`config.mk`:
```
export PLATFORM = asap7
export DESIGN_NAME = nts_verify_secure_sequencer
export DESIGN_NICKNAME = d
export VERILOG_FILES = /design/src/rtl/nts_verify_seq_pkg.sv /design/src/rtl/nts_verify_seq_watchdog.sv /design/src/rtl/nts_verify_secure_sequencer.sv
export SDC_FILE = /design/constraint.sdc
export NUM_CORES = 1
export LEC_CHECK = 0
export ABC_AREA = 1
export BUFFER_PORTS_ARGS = -buffer_cell BUFx2_ASAP7_75t_R
export CELL_PAD_IN_SITES_DETAIL_PLACEMENT = 2
export CELL_PAD_IN_SITES_GLOBAL_PLACEMENT = 2
export CORE_UTILIZATION = 35
export CORNER = BC
export CTS_CLUSTER_SIZE = 12
export DETAILED_ROUTE_END_ITERATION = 7
export PLACE_DENSITY_LB_ADDON = 0.1
export SETUP_SLACK_MARGIN = 40.0
export SYNTH_ARGS = -nofsm -noshare
export SYNTH_HDL_FRONTEND = slang
export SYNTH_SLANG_ARGS = --single-unit
```
`constraint.sdc`:
```
# times in ps, capacitances in fF
create_clock -name i_clk -period 220 [get_ports i_clk]
set_input_delay 44 -clock i_clk [delete_from_list [all_inputs] [get_ports i_clk]]
set_output_delay 44 -clock i_clk [all_outputs]
set_load 2 [all_outputs]
```
`src/rtl/nts_verify_seq_pkg.sv`:
```
// Shared types and constants for the nts_verify_secure sequencer.
// State encoding, sequencing error codes and the fixed nonce/tag copy length.
package nts_verify_seq_pkg;

   localparam int unsigned LEN_W = 10;
   localparam int unsigned ERR_W = 3;

   typedef enum logic [3:0] {
      S_IDLE,
      S_CHECK,
      S_AD_ISSUE,
      S_AD_WAIT,
      S_NONCE_ISSUE,
      S_NONCE_WAIT,
      S_TAG_ISSUE,
      S_TAG_WAIT,
      S_VERIFY_ISSUE,
      S_VERIFY_WAIT,
      S_DONE
   } state_t;

   localparam logic [ERR_W-1:0] ERR_NONE       = 3'd0;
   localparam logic [ERR_W-1:0] ERR_MISALIGNED = 3'd1;
   localparam logic [ERR_W-1:0] ERR_NO_ACCEPT  = 3'd2;
   localparam logic [ERR_W-1:0] ERR_CONFLICT   = 3'd3;
   localparam logic [ERR_W-1:0] ERR_NO_VERDICT = 3'd4;
   localparam logic [ERR_W-1:0] ERR_TIMEOUT    = 3'd5;

   localparam logic [LEN_W-1:0] NONCE_TAG_BYTES = 10'd16;

   // WAIT state that follows a given ISSUE state.
   function automatic state_t wait_of(input state_t s);
      case (s)
         S_AD_ISSUE:    return S_AD_WAIT;
         S_NONCE_ISSUE: return S_NONCE_WAIT;
         S_TAG_ISSUE:   return S_TAG_WAIT;
         default:       return S_VERIFY_WAIT;
      endcase
   endfunction

   // ISSUE state that follows a completed copy WAIT state.
   function automatic state_t issue_after(input state_t s);
      case (s)
         S_AD_WAIT:    return S_NONCE_ISSUE;
         S_NONCE_WAIT: return S_TAG_ISSUE;
         default:      return S_VERIFY_ISSUE;
      endcase
   endfunction

endpackage

```
`src/rtl/nts_verify_seq_watchdog.sv`:
```
// Per-phase cycle watchdog for the verify sequencer.
// Only instantiated when NTS_VERIFY_SEQ_TIMEOUT_EN is defined.
module nts_verify_seq_watchdog
   import nts_verify_seq_pkg::*;
#(
   parameter int unsigned TIMEOUT_CYCLES = 4095
) (
   input  logic i_clk,
   input  logic i_areset,
   input  logic clear,
   input  logic enable,
   output logic expire
);

   localparam int unsigned CNT_W = $clog2(TIMEOUT_CYCLES + 1);

   logic [CNT_W-1:0] count;

   // Expire registers in the cycle the count reaches TIMEOUT_CYCLES.
   always_ff @(posedge i_clk or posedge i_areset) begin
      if (i_areset) begin
         count  <= '0;
         expire <= 1'b0;
      end else if (clear) begin
         count  <= '0;
         expire <= 1'b0;
      end else if (enable && !expire) begin
         count  <= count + CNT_W'(1);
         expire <= (count == CNT_W'(TIMEOUT_CYCLES - 1));
      end
   end

endmodule

```
`src/rtl/nts_verify_secure_sequencer.sv`:
```
// Drives nts_verify_secure through copy AD, copy nonce, copy tag and verify.
// Define NTS_VERIFY_SEQ_TIMEOUT_EN to enable the per-phase watchdog (error code 5).
module nts_verify_secure_sequencer
   import nts_verify_seq_pkg::*;
#(
   parameter int unsigned ADDR_WIDTH     = 8,
   parameter int unsigned TIMEOUT_CYCLES = 4095
) (
   input  logic                  i_clk,
   input  logic                  i_areset,
   input  logic                  i_start,
   input  logic [ADDR_WIDTH+2:0] i_ad_addr,
   input  logic [LEN_W-1:0]      i_ad_bytes,
   input  logic [ADDR_WIDTH+2:0] i_nonce_addr,
   input  logic [ADDR_WIDTH+2:0] i_tag_addr,
   output logic                  o_busy,
   output logic                  o_done,
   output logic                  o_ok,
   output logic                  o_error,
   output logic [ERR_W-1:0]      o_error_code,
   output logic                  o_op_copy_rx_ad,
   output logic                  o_op_copy_rx_nonce,
   output logic                  o_op_copy_rx_tag,
   output logic                  o_op_verify,
   output logic [ADDR_WIDTH+2:0] o_copy_rx_addr,
   output logic [LEN_W-1:0]      o_copy_rx_bytes,
   input  logic                  i_vs_busy,
   input  logic                  i_vs_verify_good,
   input  logic                  i_vs_verify_bad
);

   localparam int unsigned BA_W = ADDR_WIDTH + 3;

   state_t            state;
   logic [BA_W-1:0]   ad_addr_q;
   logic [BA_W-1:0]   nonce_addr_q;
   logic [BA_W-1:0]   tag_addr_q;
   logic [LEN_W-1:0]  ad_bytes_q;
   logic              guard;
   logic              seen_busy;
   logic              good_q;
   logic              bad_q;
   logic              wd_expire;

`ifdef NTS_VERIFY_SEQ_TIMEOUT_EN
   logic is_issue_c, is_wait_c, wd_enable_c, wd_clear_c;

   assign is_issue_c  = state inside {S_AD_ISSUE, S_NONCE_ISSUE, S_TAG_ISSUE, S_VERIFY_ISSUE};
   assign is_wait_c   = state inside {S_AD_WAIT, S_NONCE_WAIT, S_TAG_WAIT, S_VERIFY_WAIT};
   assign wd_enable_c = is_issue_c || is_wait_c;
   // Restart the count whenever a phase ends or the sequencer leaves the phases.
   assign wd_clear_c  = !wd_enable_c || (!i_vs_busy && (is_issue_c || (is_wait_c && !guard)));

   nts_verify_seq_watchdog #(
      .TIMEOUT_CYCLES (TIMEOUT_CYCLES)
   ) u_watchdog (
      .i_clk    (i_clk),
      .i_areset (i_areset),
      .clear    (wd_clear_c),
      .enable   (wd_enable_c),
      .expire   (wd_expire)
   );
`else
   logic unused_timeout;

   assign wd_expire      = 1'b0;
   assign unused_timeout = (TIMEOUT_CYCLES == 0);
`endif

   always_ff @(posedge i_clk or posedge i_areset) begin
      if (i_areset) begin
         state              <= S_IDLE;
         ad_addr_q          <= '0;
         nonce_addr_q       <= '0;
         tag_addr_q         <= '0;
         ad_bytes_q         <= '0;
         guard              <= 1'b0;
         seen_busy          <= 1'b0;
         good_q             <= 1'b0;
         bad_q              <= 1'b0;
         o_busy             <= 1'b0;
         o_done             <= 1'b0;
         o_ok               <= 1'b0;
         o_error            <= 1'b0;
         o_error_code       <= ERR_NONE;
         o_op_copy_rx_ad    <= 1'b0;
         o_op_copy_rx_nonce <= 1'b0;
         o_op_copy_rx_tag   <= 1'b0;
         o_op_verify        <= 1'b0;
         o_copy_rx_addr     <= '0;
         o_copy_rx_bytes    <= '0;
      end else begin
         o_done             <= 1'b0;
         o_op_copy_rx_ad    <= 1'b0;
         o_op_copy_rx_nonce <= 1'b0;
         o_op_copy_rx_tag   <= 1'b0;
         o_op_verify        <= 1'b0;
         case (state)
            S_IDLE: if (i_start) begin
               ad_addr_q    <= i_ad_addr;
               ad_bytes_q   <= i_ad_bytes;
               nonce_addr_q <= i_nonce_addr;
               tag_addr_q   <= i_tag_addr;
               o_busy       <= 1'b1;
               state        <= S_CHECK;
            end
            S_CHECK: begin
               if (nonce_addr_q[2:0] != 3'd0 || tag_addr_q[2:0] != 3'd0) begin
                  state <= S_DONE; o_done <= 1'b1; o_error <= 1'b1; o_error_code <= ERR_MISALIGNED;
               end else if (ad_bytes_q == '0) begin
                  state <= S_NONCE_ISSUE;
               end else begin
                  state <= S_AD_ISSUE;
               end
            end
            // Launch the phase's op once the verifier is idle.
            S_AD_ISSUE, S_NONCE_ISSUE, S_TAG_ISSUE, S_VERIFY_ISSUE: begin
               if (wd_expire) begin
                  state <= S_DONE; o_done <= 1'b1; o_error <= 1'b1; o_error_code <= ERR_TIMEOUT;
               end else if (!i_vs_busy) begin
                  state     <= wait_of(state);
                  guard     <= 1'b1;
                  seen_busy <= 1'b0;
                  good_q    <= 1'b0;
                  bad_q     <= 1'b0;
                  case (state)
                     S_AD_ISSUE: begin
                        o_op_copy_rx_ad <= 1'b1;
                        o_copy_rx_addr  <= ad_addr_q;
                        o_copy_rx_bytes <= ad_bytes_q;
                     end
                     S_NONCE_ISSUE: begin
                        o_op_copy_rx_nonce <= 1'b1;
                        o_copy_rx_addr     <= nonce_addr_q;
                        o_copy_rx_bytes    <= NONCE_TAG_BYTES;
                     end
                     S_TAG_ISSUE: begin
                        o_op_copy_rx_tag <= 1'b1;
                        o_copy_rx_addr   <= tag_addr_q;
                        o_copy_rx_bytes  <= NONCE_TAG_BYTES;
                     end
                     default: begin
                        o_op_verify     <= 1'b1;
                        o_copy_rx_addr  <= '0;
                        o_copy_rx_bytes <= '0;
                     end
                  endcase
               end
            end
            S_AD_WAIT, S_NONCE_WAIT, S_TAG_WAIT: begin
               if (wd_expire) begin
                  state <= S_DONE; o_done <= 1'b1; o_error <= 1'b1; o_error_code <= ERR_TIMEOUT;
               end else if (guard) begin
                  guard <= 1'b0;
               end else if (i_vs_busy) begin
                  seen_busy <= 1'b1;
               end else if (!seen_busy) begin
                  state <= S_DONE; o_done <= 1'b1; o_error <= 1'b1; o_error_code <= ERR_NO_ACCEPT;
               end else begin
                  state <= issue_after(state);
               end
            end
            // Verdict pulses may arrive in any cycle, including the one busy falls.
            S_VERIFY_WAIT: begin
               good_q <= good_q | i_vs_verify_good;
               bad_q  <= bad_q | i_vs_verify_bad;
               if (i_vs_verify_good && i_vs_verify_bad) begin
                  state <= S_DONE; o_done <= 1'b1; o_error <= 1'b1; o_error_code <= ERR_CONFLICT;
               end else if (wd_expire) begin
                  state <= S_DONE; o_done <= 1'b1; o_error <= 1'b1; o_error_code <= ERR_TIMEOUT;
               end else if (guard) begin
                  guard <= 1'b0;
               end else if (i_vs_busy) begin
                  seen_busy <= 1'b1;
               end else if (!seen_busy) begin
                  state <= S_DONE; o_done <= 1'b1; o_error <= 1'b1; o_error_code <= ERR_NO_ACCEPT;
               end else if (!(good_q || bad_q || i_vs_verify_good || i_vs_verify_bad)) begin
                  state <= S_DONE; o_done <= 1'b1; o_error <= 1'b1; o_error_code <= ERR_NO_VERDICT;
               end else begin
                  state  <= S_DONE;
                  o_done <= 1'b1;
                  o_ok   <= (good_q | i_vs_verify_good) & ~(bad_q | i_vs_verify_bad);
               end
            end
            S_DONE: begin
               state        <= S_IDLE;
               o_busy       <= 1'b0;
               o_ok         <= 1'b0;
               o_error      <= 1'b0;
               o_error_code <= ERR_NONE;
            end
            default: state <= S_IDLE;
         endcase
      end
   end

endmodule

```
==> out/qor.yml, run 1 <==
leakagePower_nw: 46.6
layout.nets: 738
clock-root-buffer: "BUFx4"
hold_ws_ps: 8.60
path_max_fanout: 6
ff2ff_setup_slack_ps: 30
setup_violations: 0
cts_buffers: 9
rsz0062_at_grt: "true"
place_area_um2: 78.2
synthToLayoutAreaGrowth_pct: 32.5
cp_slowest_cell: "DFFASRHQNx1"
synth_seq_cells: 83
arrival_ps: 227
slew_headroom: 0.726
routed_via_density: 6.29
peakVddDrop_uv: 7280
yosysSeqAreaShare: 0.474
finalCritPeriodShare: 0.862
min_period_ps: 190
power_density_mw_per_mm2: 39100
first_pass_iters: 3
worstMarginPinSlew_ps: 87.7
drc: 0
gr-usage-all-layers: 0.0841
drive_above_1_share: 0.337
yosysWarnings: 1
grt_overflow: 0
ys.flop_type: "DFFASRHQNx1"
rr_worst_depth: 8
die_w_um: 15.8
hold_viol_final: 0
status: "complete, no violations"
clock_skew_ps: 3.49
syn_avg_cell_area_um2: 0.139
grt_pass1_vias: 5023
slew_viol_final: 0
synth_area_leaders: "DFFASRHQNx1, AND3x1, AO21x1, INVx1, AND2x2"
drtIter0Drc: 103
clock_latency_ps: 48
r2r-start: "state[0]$_DFFE_PP0P_"
htree_levels: 3
tns_ps: 0
row_count: 50
worstSetupPathType: "reg -> reg"
cts.sinks: 83
initial_core_util: 0.358
antenna_cells: 0
dp.cells: 731
rr_endpoint: "state[2]$_DFFE_PP0P_"
fill_cells: 1240
synth_common_cells: "INVx1, DFFASRHQNx1, AND3x1, AO21x1, AND2x2"
portBuffers: 80
post-synth-top-area-cell: "DFFASRHQNx1"
crit_top_cell: "OAI21x1"
final_util: 0.475
cts_tree: "built"
setup.worst_path.start_class: "flop"
wl_per_cell_um: 2.23
critical_path_required_ps: 257
vias: 4993
wirelength_mm: 1.77
dieHeight_um: 15.8
synth_cells: 477
max_stage_delay_ps: 46
ys_types: 30
grt_max_degree: 44
ant_nets: 0
synth.top_cell.area_share: 0.474
die_area_um2: 249
synth.most_common_cell: "INVx1"
critPathCaptureType: "flop"
synth_area_um2: 66.3
core-area_um2: 185
path_cells: "BUFx3 > INVx4 > AOI211x1 > BUFx3 > OAI21x1 > NAND2x2 > OAI21x1 > OAI21x1"
final_area_um2: 87.9
gp_congestion: 0.580
fmax_mhz: 5270
ctsLongestPathBuffers: 2
async_flop_share: 1.00
fin_cells: 794
clkTransAtPathRegs_ps: 20
drv_cap: 0
hpwl_mm: 1.19
io_pins: 81
grt_pass1_wl_mm: 2.62
hold_path_class: "in -> async"
metal layers:
layer / routed length (µm) / track usage / up-vias
M7: 0 / 0 / -
M6: 0 / 0 / 0
M5: 63 / 0.0262 / 0
M4: 76 / 0.0174 / 57
M3: 954 / 0.188 / 202
M2: 675 / 0.175 / 2870
M1: - / - / 1864
stage by stage:
stage	total power, mW	setup WS, ps
floorplan	2.33	39.0
global placement	2.57	12.9
detailed placement	2.60	11.2
CTS	3.22	24.8
global route	3.57	21.9
finish	3.44	30.3
cell type report:
cell class	count	area, µm²	area share
clock buffer	14	1.81	0.0206
clock inverter	2	0.175	0.00199
inverter	103	4.88	0.0556
multi-input combinational	266	29.1	0.331
sequential	83	31.5	0.358
tap	100	2.92	0.0332
tie	83	3.63	0.0413
timing repair buffer	142	13.8	0.157
timing repair inverter	1	0.0875	0.000995
layout by cell type (no fill, tap or decap), drive strengths merged:
master	count
BUF	156
INV	106
DFFASRHQN	83
TIEHI	83
AND3	50
AO21	49
AND2	38
NAND2	24
NOR2	24
AOI21	20
OAI21	19
AOI221	11
NAND3	10
AO22	9
OA21	4
NOR3	2
AOI211	1
AND4	1
AOI22	1
AO32	1
OAI22	1
OR4	1
report_power, final:
part           internal, mW  switching, mW
clock network         0.211          0.204
logic                 0.936           1.07
registers             0.899          0.122
timing repair:
item / CTS / global route
pin swaps: 10 / 35
gates resized for setup: 42 / 39
endpoints found under the hold margin: 0 / 0
cloned: 4 / 9
setup endpoints to repair: 79 / 78
hold buffers: 0 / 0
setup buffers: 22 / 12
cell families (layout without fill, tap and decap cells):
family,after synthesis,count (layout),share of synthesized area
simple gates,149,150,0.221
flops,83,83,0.474
other cells,1,83,0.000659
compound gates,116,116,0.200
buf+inv,128,262,0.104
how the worst max path moves through the flow:
stage                                               end            startpoint  slack (ps)
after floorplan                    state[0]$_DFFE_PP0P_  state[3]$_DFFE_PP0P_          39
after global placement             state[0]$_DFFE_PP0P_  state[2]$_DFFE_PP0P_          13
after detailed placement    o_error_code[1]$_DFFE_PP0P_  state[0]$_DFFE_PP0P_          11
after CTS                          state[1]$_DFFE_PP0P_  state[2]$_DFFE_PP0P_          25
after global routing      o_copy_rx_addr[6]$_DFFE_PP0P_  state[2]$_DFFE_PP0P_          22
final                              state[2]$_DFFE_PP0P_  state[0]$_DFFE_PP0P_          30
registers in the layout, summed over array words and instances, names as in the netlist:
name	count
o_copy_rx_bytes	10
o_op_verify	1
ad_addr_q	11
ad_bytes_q	10
o_op_copy_rx_tag	1
good_q	1
nonce_addr_q	11
o_op_copy_rx_nonce	1
tag_addr_q	11
o_error	1
o_copy_rx_addr	11
o_op_copy_rx_ad	1
o_busy	1
seen_busy	1
o_done	1
o_ok	1
guard	1
o_error_code	3
state	4
bad_q	1
critical path, delay by kind of cell (launching register included):
kind | cells | cell delay (ps)
AO/OA/AOI/OAI | 4 | 58
flip-flops | 1 | 46
AND/OR/NAND/NOR | 1 | 24
buffers and inverters | 3 | 44
Power figures use the tool's default switching activity.
==> run 2: changes to the inputs <==
BUFFER_PORTS_ARGS = -buffer_cell BUFx3_ASAP7_75t_R   (was -buffer_cell BUFx2_ASAP7_75t_R)
CORE_UTILIZATION = 38   (was 35)
PLACE_DENSITY_LB_ADDON = 0.3   (was 0.1)
==> out/qor.yml, run 2 (synthesis results as in run 1) <==
status: "complete, no violations"  # unchanged
critical_path_required_ps: 255  # was 257 ps
gp_congestion: 0.566  # was 0.580
initial_core_util: 0.388  # was 0.358
grt_overflow: 0  # unchanged
die_area_um2: 231  # was 249 µm²
drtIter0Drc: 102  # was 103
final_cell_mix: "BUFx3, INVx1, DFFASRHQNx1, TIEHIx1, AND3x1"  # was INVx1, DFFASRHQNx1, TIEHIx1
wl_m2_um: 708  # was 675 µm
rr_endpoint: "o_error_code[2]$_DFFE_PP0P_"  # was state[2]$_DFFE_PP0P_
dieHeight_um: 15.2  # was 15.8 µm
synthToLayoutAreaGrowth_pct: 33.7  # was 32.5%
hold_path_class: "in -> async"  # unchanged
fmax_mhz: 5060  # was 5270 MHz
layout_commonest_cell: "BUFx3"  # was INVx1
final_util: 0.519  # was 0.475
io_pins: 81  # unchanged
clock_latency_ps: 49  # was 48 ps
peakVddDrop_uv: 6530  # was 7280 µV
tns_ps: 0  # unchanged
ctsLongestPathBuffers: 2  # unchanged
hold_ws_ps: 2.17  # was 8.60 ps
grt_pass1_wl_mm: 2.77  # was 2.62 mm
r2r-start: "state[0]$_DFFE_PP0P_"  # unchanged
slew_viol_final: 0  # unchanged
setup.worst_path.start_class: "flop"  # unchanged
min_period_ps: 198  # was 190 ps
setup_violations: 0  # unchanged
critPathCaptureType: "flop"  # unchanged
die_w_um: 15.2  # was 15.8 µm
final_area_um2: 88.7  # was 87.9 µm²
ant_nets: 0  # unchanged
worstSetupPathType: "reg -> reg"  # unchanged
ff2ff_setup_slack_ps: 22  # was 30 ps
power_density_mw_per_mm2: 39100  # about the same
cts_tree: "built"  # unchanged
layout.nets: 735  # was 738
drv_cap: 0  # unchanged
layout_setup_ws_ps: 22.3  # was 30.3 ps
clock-root-buffer: "BUFx4"  # unchanged
wl_m4_um: 130  # was 76 µm
hpwl_mm: 1.20  # was 1.19 mm
portBuffers: 80  # unchanged
routed_via_density: 6.56  # was 6.29
post-place-ws_ps: 18.3  # was 11.2 ps
cts.sinks: 83  # unchanged
grt_pass1_vias: 5129  # was 5023
rr_worst_depth: 9  # was 8
fill_cells: 1131  # was 1240
arrival_ps: 233  # was 227 ps
dr_wl_m3_mm: 1.02  # was 954 µm
ctsHoldBuffers: 0  # unchanged
row_count: 48  # was 50
place_area_um2: 79.0  # was 78.2 µm²
vias: 5164  # was 4993
antenna_cells: 0  # unchanged
clkTransAtPathRegs_ps: 20  # about the same
core-area_um2: 171  # was 185 µm²
wirelength_mm: 1.93  # was 1.77 mm
startpoint: "state[0]$_DFFE_PP0P_"  # unchanged
drive_above_1_share: 0.350  # was 0.337
rsz0062_at_grt: "true"  # unchanged
cts_buffers: 9  # unchanged
drc: 0  # unchanged
gr-usage-all-layers: 0.0964  # was 0.0841
worstMarginPinSlew_ps: 79.9  # was 87.7 ps
first_pass_iters: 4  # was 3
hold_viol_final: 0  # unchanged
slew_headroom: 0.750  # was 0.726
path_max_fanout: 4  # was 6
htree_levels: 3  # unchanged
finalCritPeriodShare: 0.899  # was 0.862
wl_per_cell_um: 2.45  # was 2.23 µm
leakagePower_nw: 49.3  # was 46.6 nW
clock_skew_ps: 3.44  # was 3.49 ps
grt_max_degree: 44  # unchanged
-- run 2: routing by layer --
metal | part of all wire | vias up | global-route usage
M1 | - | 1858 | -
M3 | 0.53 | 309 | 0.208
M5 | 0.034 | 0 | 0.0334
M2 | 0.37 | 2934 | 0.206
M6 | 0 | 0 | 0
M7 | 0 | - | 0
M4 | 0.067 | 63 | 0.0204
-- run 2: critical path: stages (launching register included) --
cell	delay (ps)
DFFASRHQNx1	47
BUFx3	18
BUFx6f	15
NOR2x2	11
BUFx6f	17
NAND3x2	13
OAI21x1	15
NOR2x1	21
NAND3x1	10
NAND2x1	10
-- run 2: power by group --
part,switching [mW],internal (mW),total (mW),leakage [nW]
sequential,0.133,0.899,1.03,9.33
clock,0.205,0.126,0.331,1.04
combinational,1.12,0.980,2.10,38.9
-- run 2: how the worst max path moves through the flow --
stage / end / slack, ps / depth (start not counted)
3_5_place_dp: state[0]$_DFFE_PP0P_ / 18 / 7
3_3_place_gp: state[0]$_DFFE_PP0P_ / 21 / 7
2_1_floorplan: state[0]$_DFFE_PP0P_ / 39 / 8
6_report: o_error_code[2]$_DFFE_PP0P_ / 22 / 9
5_1_grt: o_copy_rx_addr[6]$_DFFE_PP0P_ / 17 / 9
4_1_cts: o_error_code[2]$_DFFE_PP0P_ / 31 / 9
-- run 2: layout make-up --
class / count / area (µm²) / area share
clock buffer: 12 / 1.14 / 0.0128
inverter: 103 / 4.88 / 0.0551
tie: 83 / 3.63 / 0.0409
tap: 96 / 2.80 / 0.0316
timing repair buffer: 140 / 14.5 / 0.163
clock inverter: 4 / 0.321 / 0.00362
multi-input combinational: 266 / 29.9 / 0.338
sequential: 83 / 31.5 / 0.355
-- run 2: per-stage QoR --
step | power (mW) | instances
floorplan | 2.33 | 559
global placement | 2.62 | 724
detailed placement | 2.65 | 724
CTS | 3.25 | 771
global route | 3.58 | 787
finish | 3.47 | 787
-- run 2: repair_timing --
action,CTS,global route
cloned,4,6
pin swaps,10,51
setup buffers,27,10
resized for setup,54,40
endpoints found under the setup margin,78,78
==> run 3: changes to the inputs <==
CORE_UTILIZATION = 35   (was 38)
==> out/qor.yml, run 3 (synthesis results as in run 1) <==
crit_top_cell: "BUFx6f"  # unchanged
io_pins: 81  # unchanged
cts_buffers: 9  # unchanged
antenna_cells: 0  # unchanged
hpwl_mm: 1.21  # was 1.20 mm
row_count: 50  # was 48
slew_headroom: 0.741  # was 0.750
crit_cells: 8  # was 9
drv_cap: 0  # unchanged
r2r-start: "state[0]$_DFFE_PP0P_"  # unchanged
clkTransAtPathRegs_ps: 21  # was 20 ps
clock_skew_ps: 3.76  # was 3.44 ps
grt_pass1_wl_mm: 2.63  # was 2.77 mm
hold_ws_ps: 11.9  # was 2.17 ps
rsz0062_at_grt: "true"  # unchanged
fin_cells: 792  # was 787
grt_pass1_vias: 4994  # was 5129
drtIter0Drc: 96  # was 102
hold_path_class: "in -> reg"  # was in -> async
path_max_fanout: 6  # was 4
synthToLayoutAreaGrowth_pct: 34.0  # was 33.7%
path_cells: "BUFx6f > BUFx3 > NAND2x2 > NOR2x2 > OAI21x1 > BUFx6f > AND2x2 > AO21x1"  # was BUFx3 > BUFx6f > NOR2x2 > BUFx6f > NAND3x2 > OAI21x1 > NOR2x1 > NAND3x1 > NAND2x1
status: "complete, no violations"  # unchanged
finalCritPeriodShare: 0.889  # was 0.899
tns_ps: 0  # unchanged
fmax_mhz: 5120  # was 5060 MHz
clock_latency_ps: 50  # was 49 ps
place_area_um2: 79.3  # was 79.0 µm²
core-area_um2: 185  # was 171 µm²
portBuffers: 80  # unchanged
path_delay_family: "buffers and inverters"  # was simple AND/OR/NAND/NOR gates
startpoint: "state[0]$_DFFE_PP0P_"  # unchanged
grt_overflow: 0  # unchanged
cp-endpoint: "o_copy_rx_bytes[4]$_DFFE_PP0P_"  # was o_error_code[2]$_DFFE_PP0P_
gr-usage-all-layers: 0.0854  # was 0.0964
initial_core_util: 0.358  # was 0.388
drive_above_1_share: 0.348  # was 0.350
layout_commonest_cell: "BUFx3"  # unchanged
wirelength_mm: 1.78  # was 1.93 mm
setup_violations: 0  # unchanged
worstSetupPathType: "reg -> reg"  # unchanged
grt_max_degree: 44  # unchanged
cts.sinks: 83  # unchanged
critPathCaptureType: "flop"  # unchanged
die_area_um2: 249  # was 231 µm²
power_mw: 3.48  # was 3.47 mW
rr_endpoint: "o_copy_rx_bytes[4]$_DFFE_PP0P_"  # was o_error_code[2]$_DFFE_PP0P_
worstMarginPinSlew_ps: 82.8  # was 79.9 ps
peakVddDrop_uv: 6840  # was 6530 µV
final_area_um2: 88.9  # was 88.7 µm²
cts_tree: "built"  # unchanged
critical_path_required_ps: 257  # was 255 ps
ff2ff_setup_slack_ps: 25  # was 22 ps
path_buf_inv: 3  # unchanged
dieHeight_um: 15.8  # was 15.2 µm
post-place-ws_ps: 8.07  # was 18.3 ps
layout.nets: 736  # was 735
rr_worst_depth: 8  # was 9
vias: 5014  # was 5164
cp_slowest_cell: "DFFASRHQNx1"  # unchanged
clock-root-buffer: "BUFx4"  # unchanged
layout_setup_ws_ps: 24.5  # was 22.3 ps
final_cell_mix: "BUFx3, INVx1, DFFASRHQNx1, TIEHIx1, AND3x1"  # unchanged
dp.cells: 730  # was 724
routed_via_density: 6.33  # was 6.56
setup.worst_path.start_class: "flop"  # unchanged
power_density_mw_per_mm2: 39200  # was 39100 mW/mm²
max_stage_delay_ps: 44  # was 47 ps
ctsLongestPathBuffers: 2  # unchanged
min_period_ps: 195  # was 198 ps
gp_congestion: 0.579  # was 0.566
hold_viol_final: 0  # unchanged
final_util: 0.480  # was 0.519
htree_levels: 3  # unchanged
wl_per_cell_um: 2.25  # was 2.45 µm
drc: 0  # unchanged
arrival_ps: 232  # was 233 ps
leakagePower_nw: 48.5  # was 49.3 nW
ant_nets: 0  # unchanged
die_w_um: 15.8  # was 15.2 µm
slew_viol_final: 0  # unchanged
first_pass_iters: 3  # was 4
[run 3: cell types whose count changed in the layout (fill, tap and decap cells not counted), moves of 2 or more]
cell | previous run | this run
NOR2x1 | 9 | 12
BUFx12f | 7 | 5
BUFx3 | 115 | 109
NOR2x2 | 16 | 12
INVx6 | 1 | 4
BUFx12 | 0 | 3
INVx3 | 4 | 1
AND2x2 | 22 | 32
BUFx6f | 17 | 26
AND2x4 | 15 | 5
[run 3: worst min path at each step]
| stage | start | end | slack, ps | cells after the start |
|---|---|---|---|---|
| after global placement | good_q$_DFFE_PP0P_ | good_q$_DFFE_PP0P_ | 38 | 1 |
| after global routing | i_ad_bytes[6] | ad_bytes_q[6]$_DFFE_PP0P_ | 9 | 3 |
| final | i_nonce_addr[9] | nonce_addr_q[9]$_DFFE_PP0P_ | 12 | 3 |
| after CTS | i_areset | good_q$_DFFE_PP0P_ | 1 | 2 |
| after detailed placement | o_ok$_DFFE_PP0P_ | o_ok$_DFFE_PP0P_ | 39 | 1 |
| after floorplan | good_q$_DFFE_PP0P_ | good_q$_DFFE_PP0P_ | 36 | 1 |
[run 3: area by class of cell]
type / count / area [µm²]
clock buffer: 14 / 1.76
clock inverter: 2 / 0.175
fill: 1208 / 96.3
inverter: 103 / 4.94
multi-input combinational: 265 / 29.2
sequential: 83 / 31.5
tap: 100 / 2.92
tie: 83 / 3.63
timing repair buffer: 141 / 14.7
timing repair inverter: 1 / 0.0875
[run 3: power breakdown]
part / total, mW / switching [mW] / internal [mW]
Sequential: 1.02 / 0.121 / 0.900
Combinational: 2.05 / 1.09 / 0.961
Clock: 0.410 / 0.204 / 0.207
Total: 3.48 / 1.41 / 2.07
[run 3: worst reg2reg max path: cells and delay by family (launching register included)]
kind	cells	stage delay, ps
AO/OA/AOI/OAI	2	39
AND/OR/NAND/NOR	3	42
buffers and inverters	3	57
flip-flops	1	44
[run 3: repair_timing]
item | in CTS | in global routing
resized for setup | 47 | 40
pin swaps | 12 | 38
setup endpoints to repair | 79 | 78
setup buffers | 21 | 14
hold endpoints to repair | 0 | 1
hold buffers | 0 | 1
cloned | 5 | 5
[run 3: metal layers]
| layer | routed length [µm] | track usage | up-vias |
|---|---|---|---|
| M2 | 677 | 0.182 | 2875 |
| M1 | - | - | 1858 |
| M3 | 943 | 0.183 | 219 |
| M7 | 0 | 0 | - |
| M6 | 0 | 0 | 0 |
| M4 | 106 | 0.0244 | 62 |
| M5 | 57 | 0.0261 | 0 |
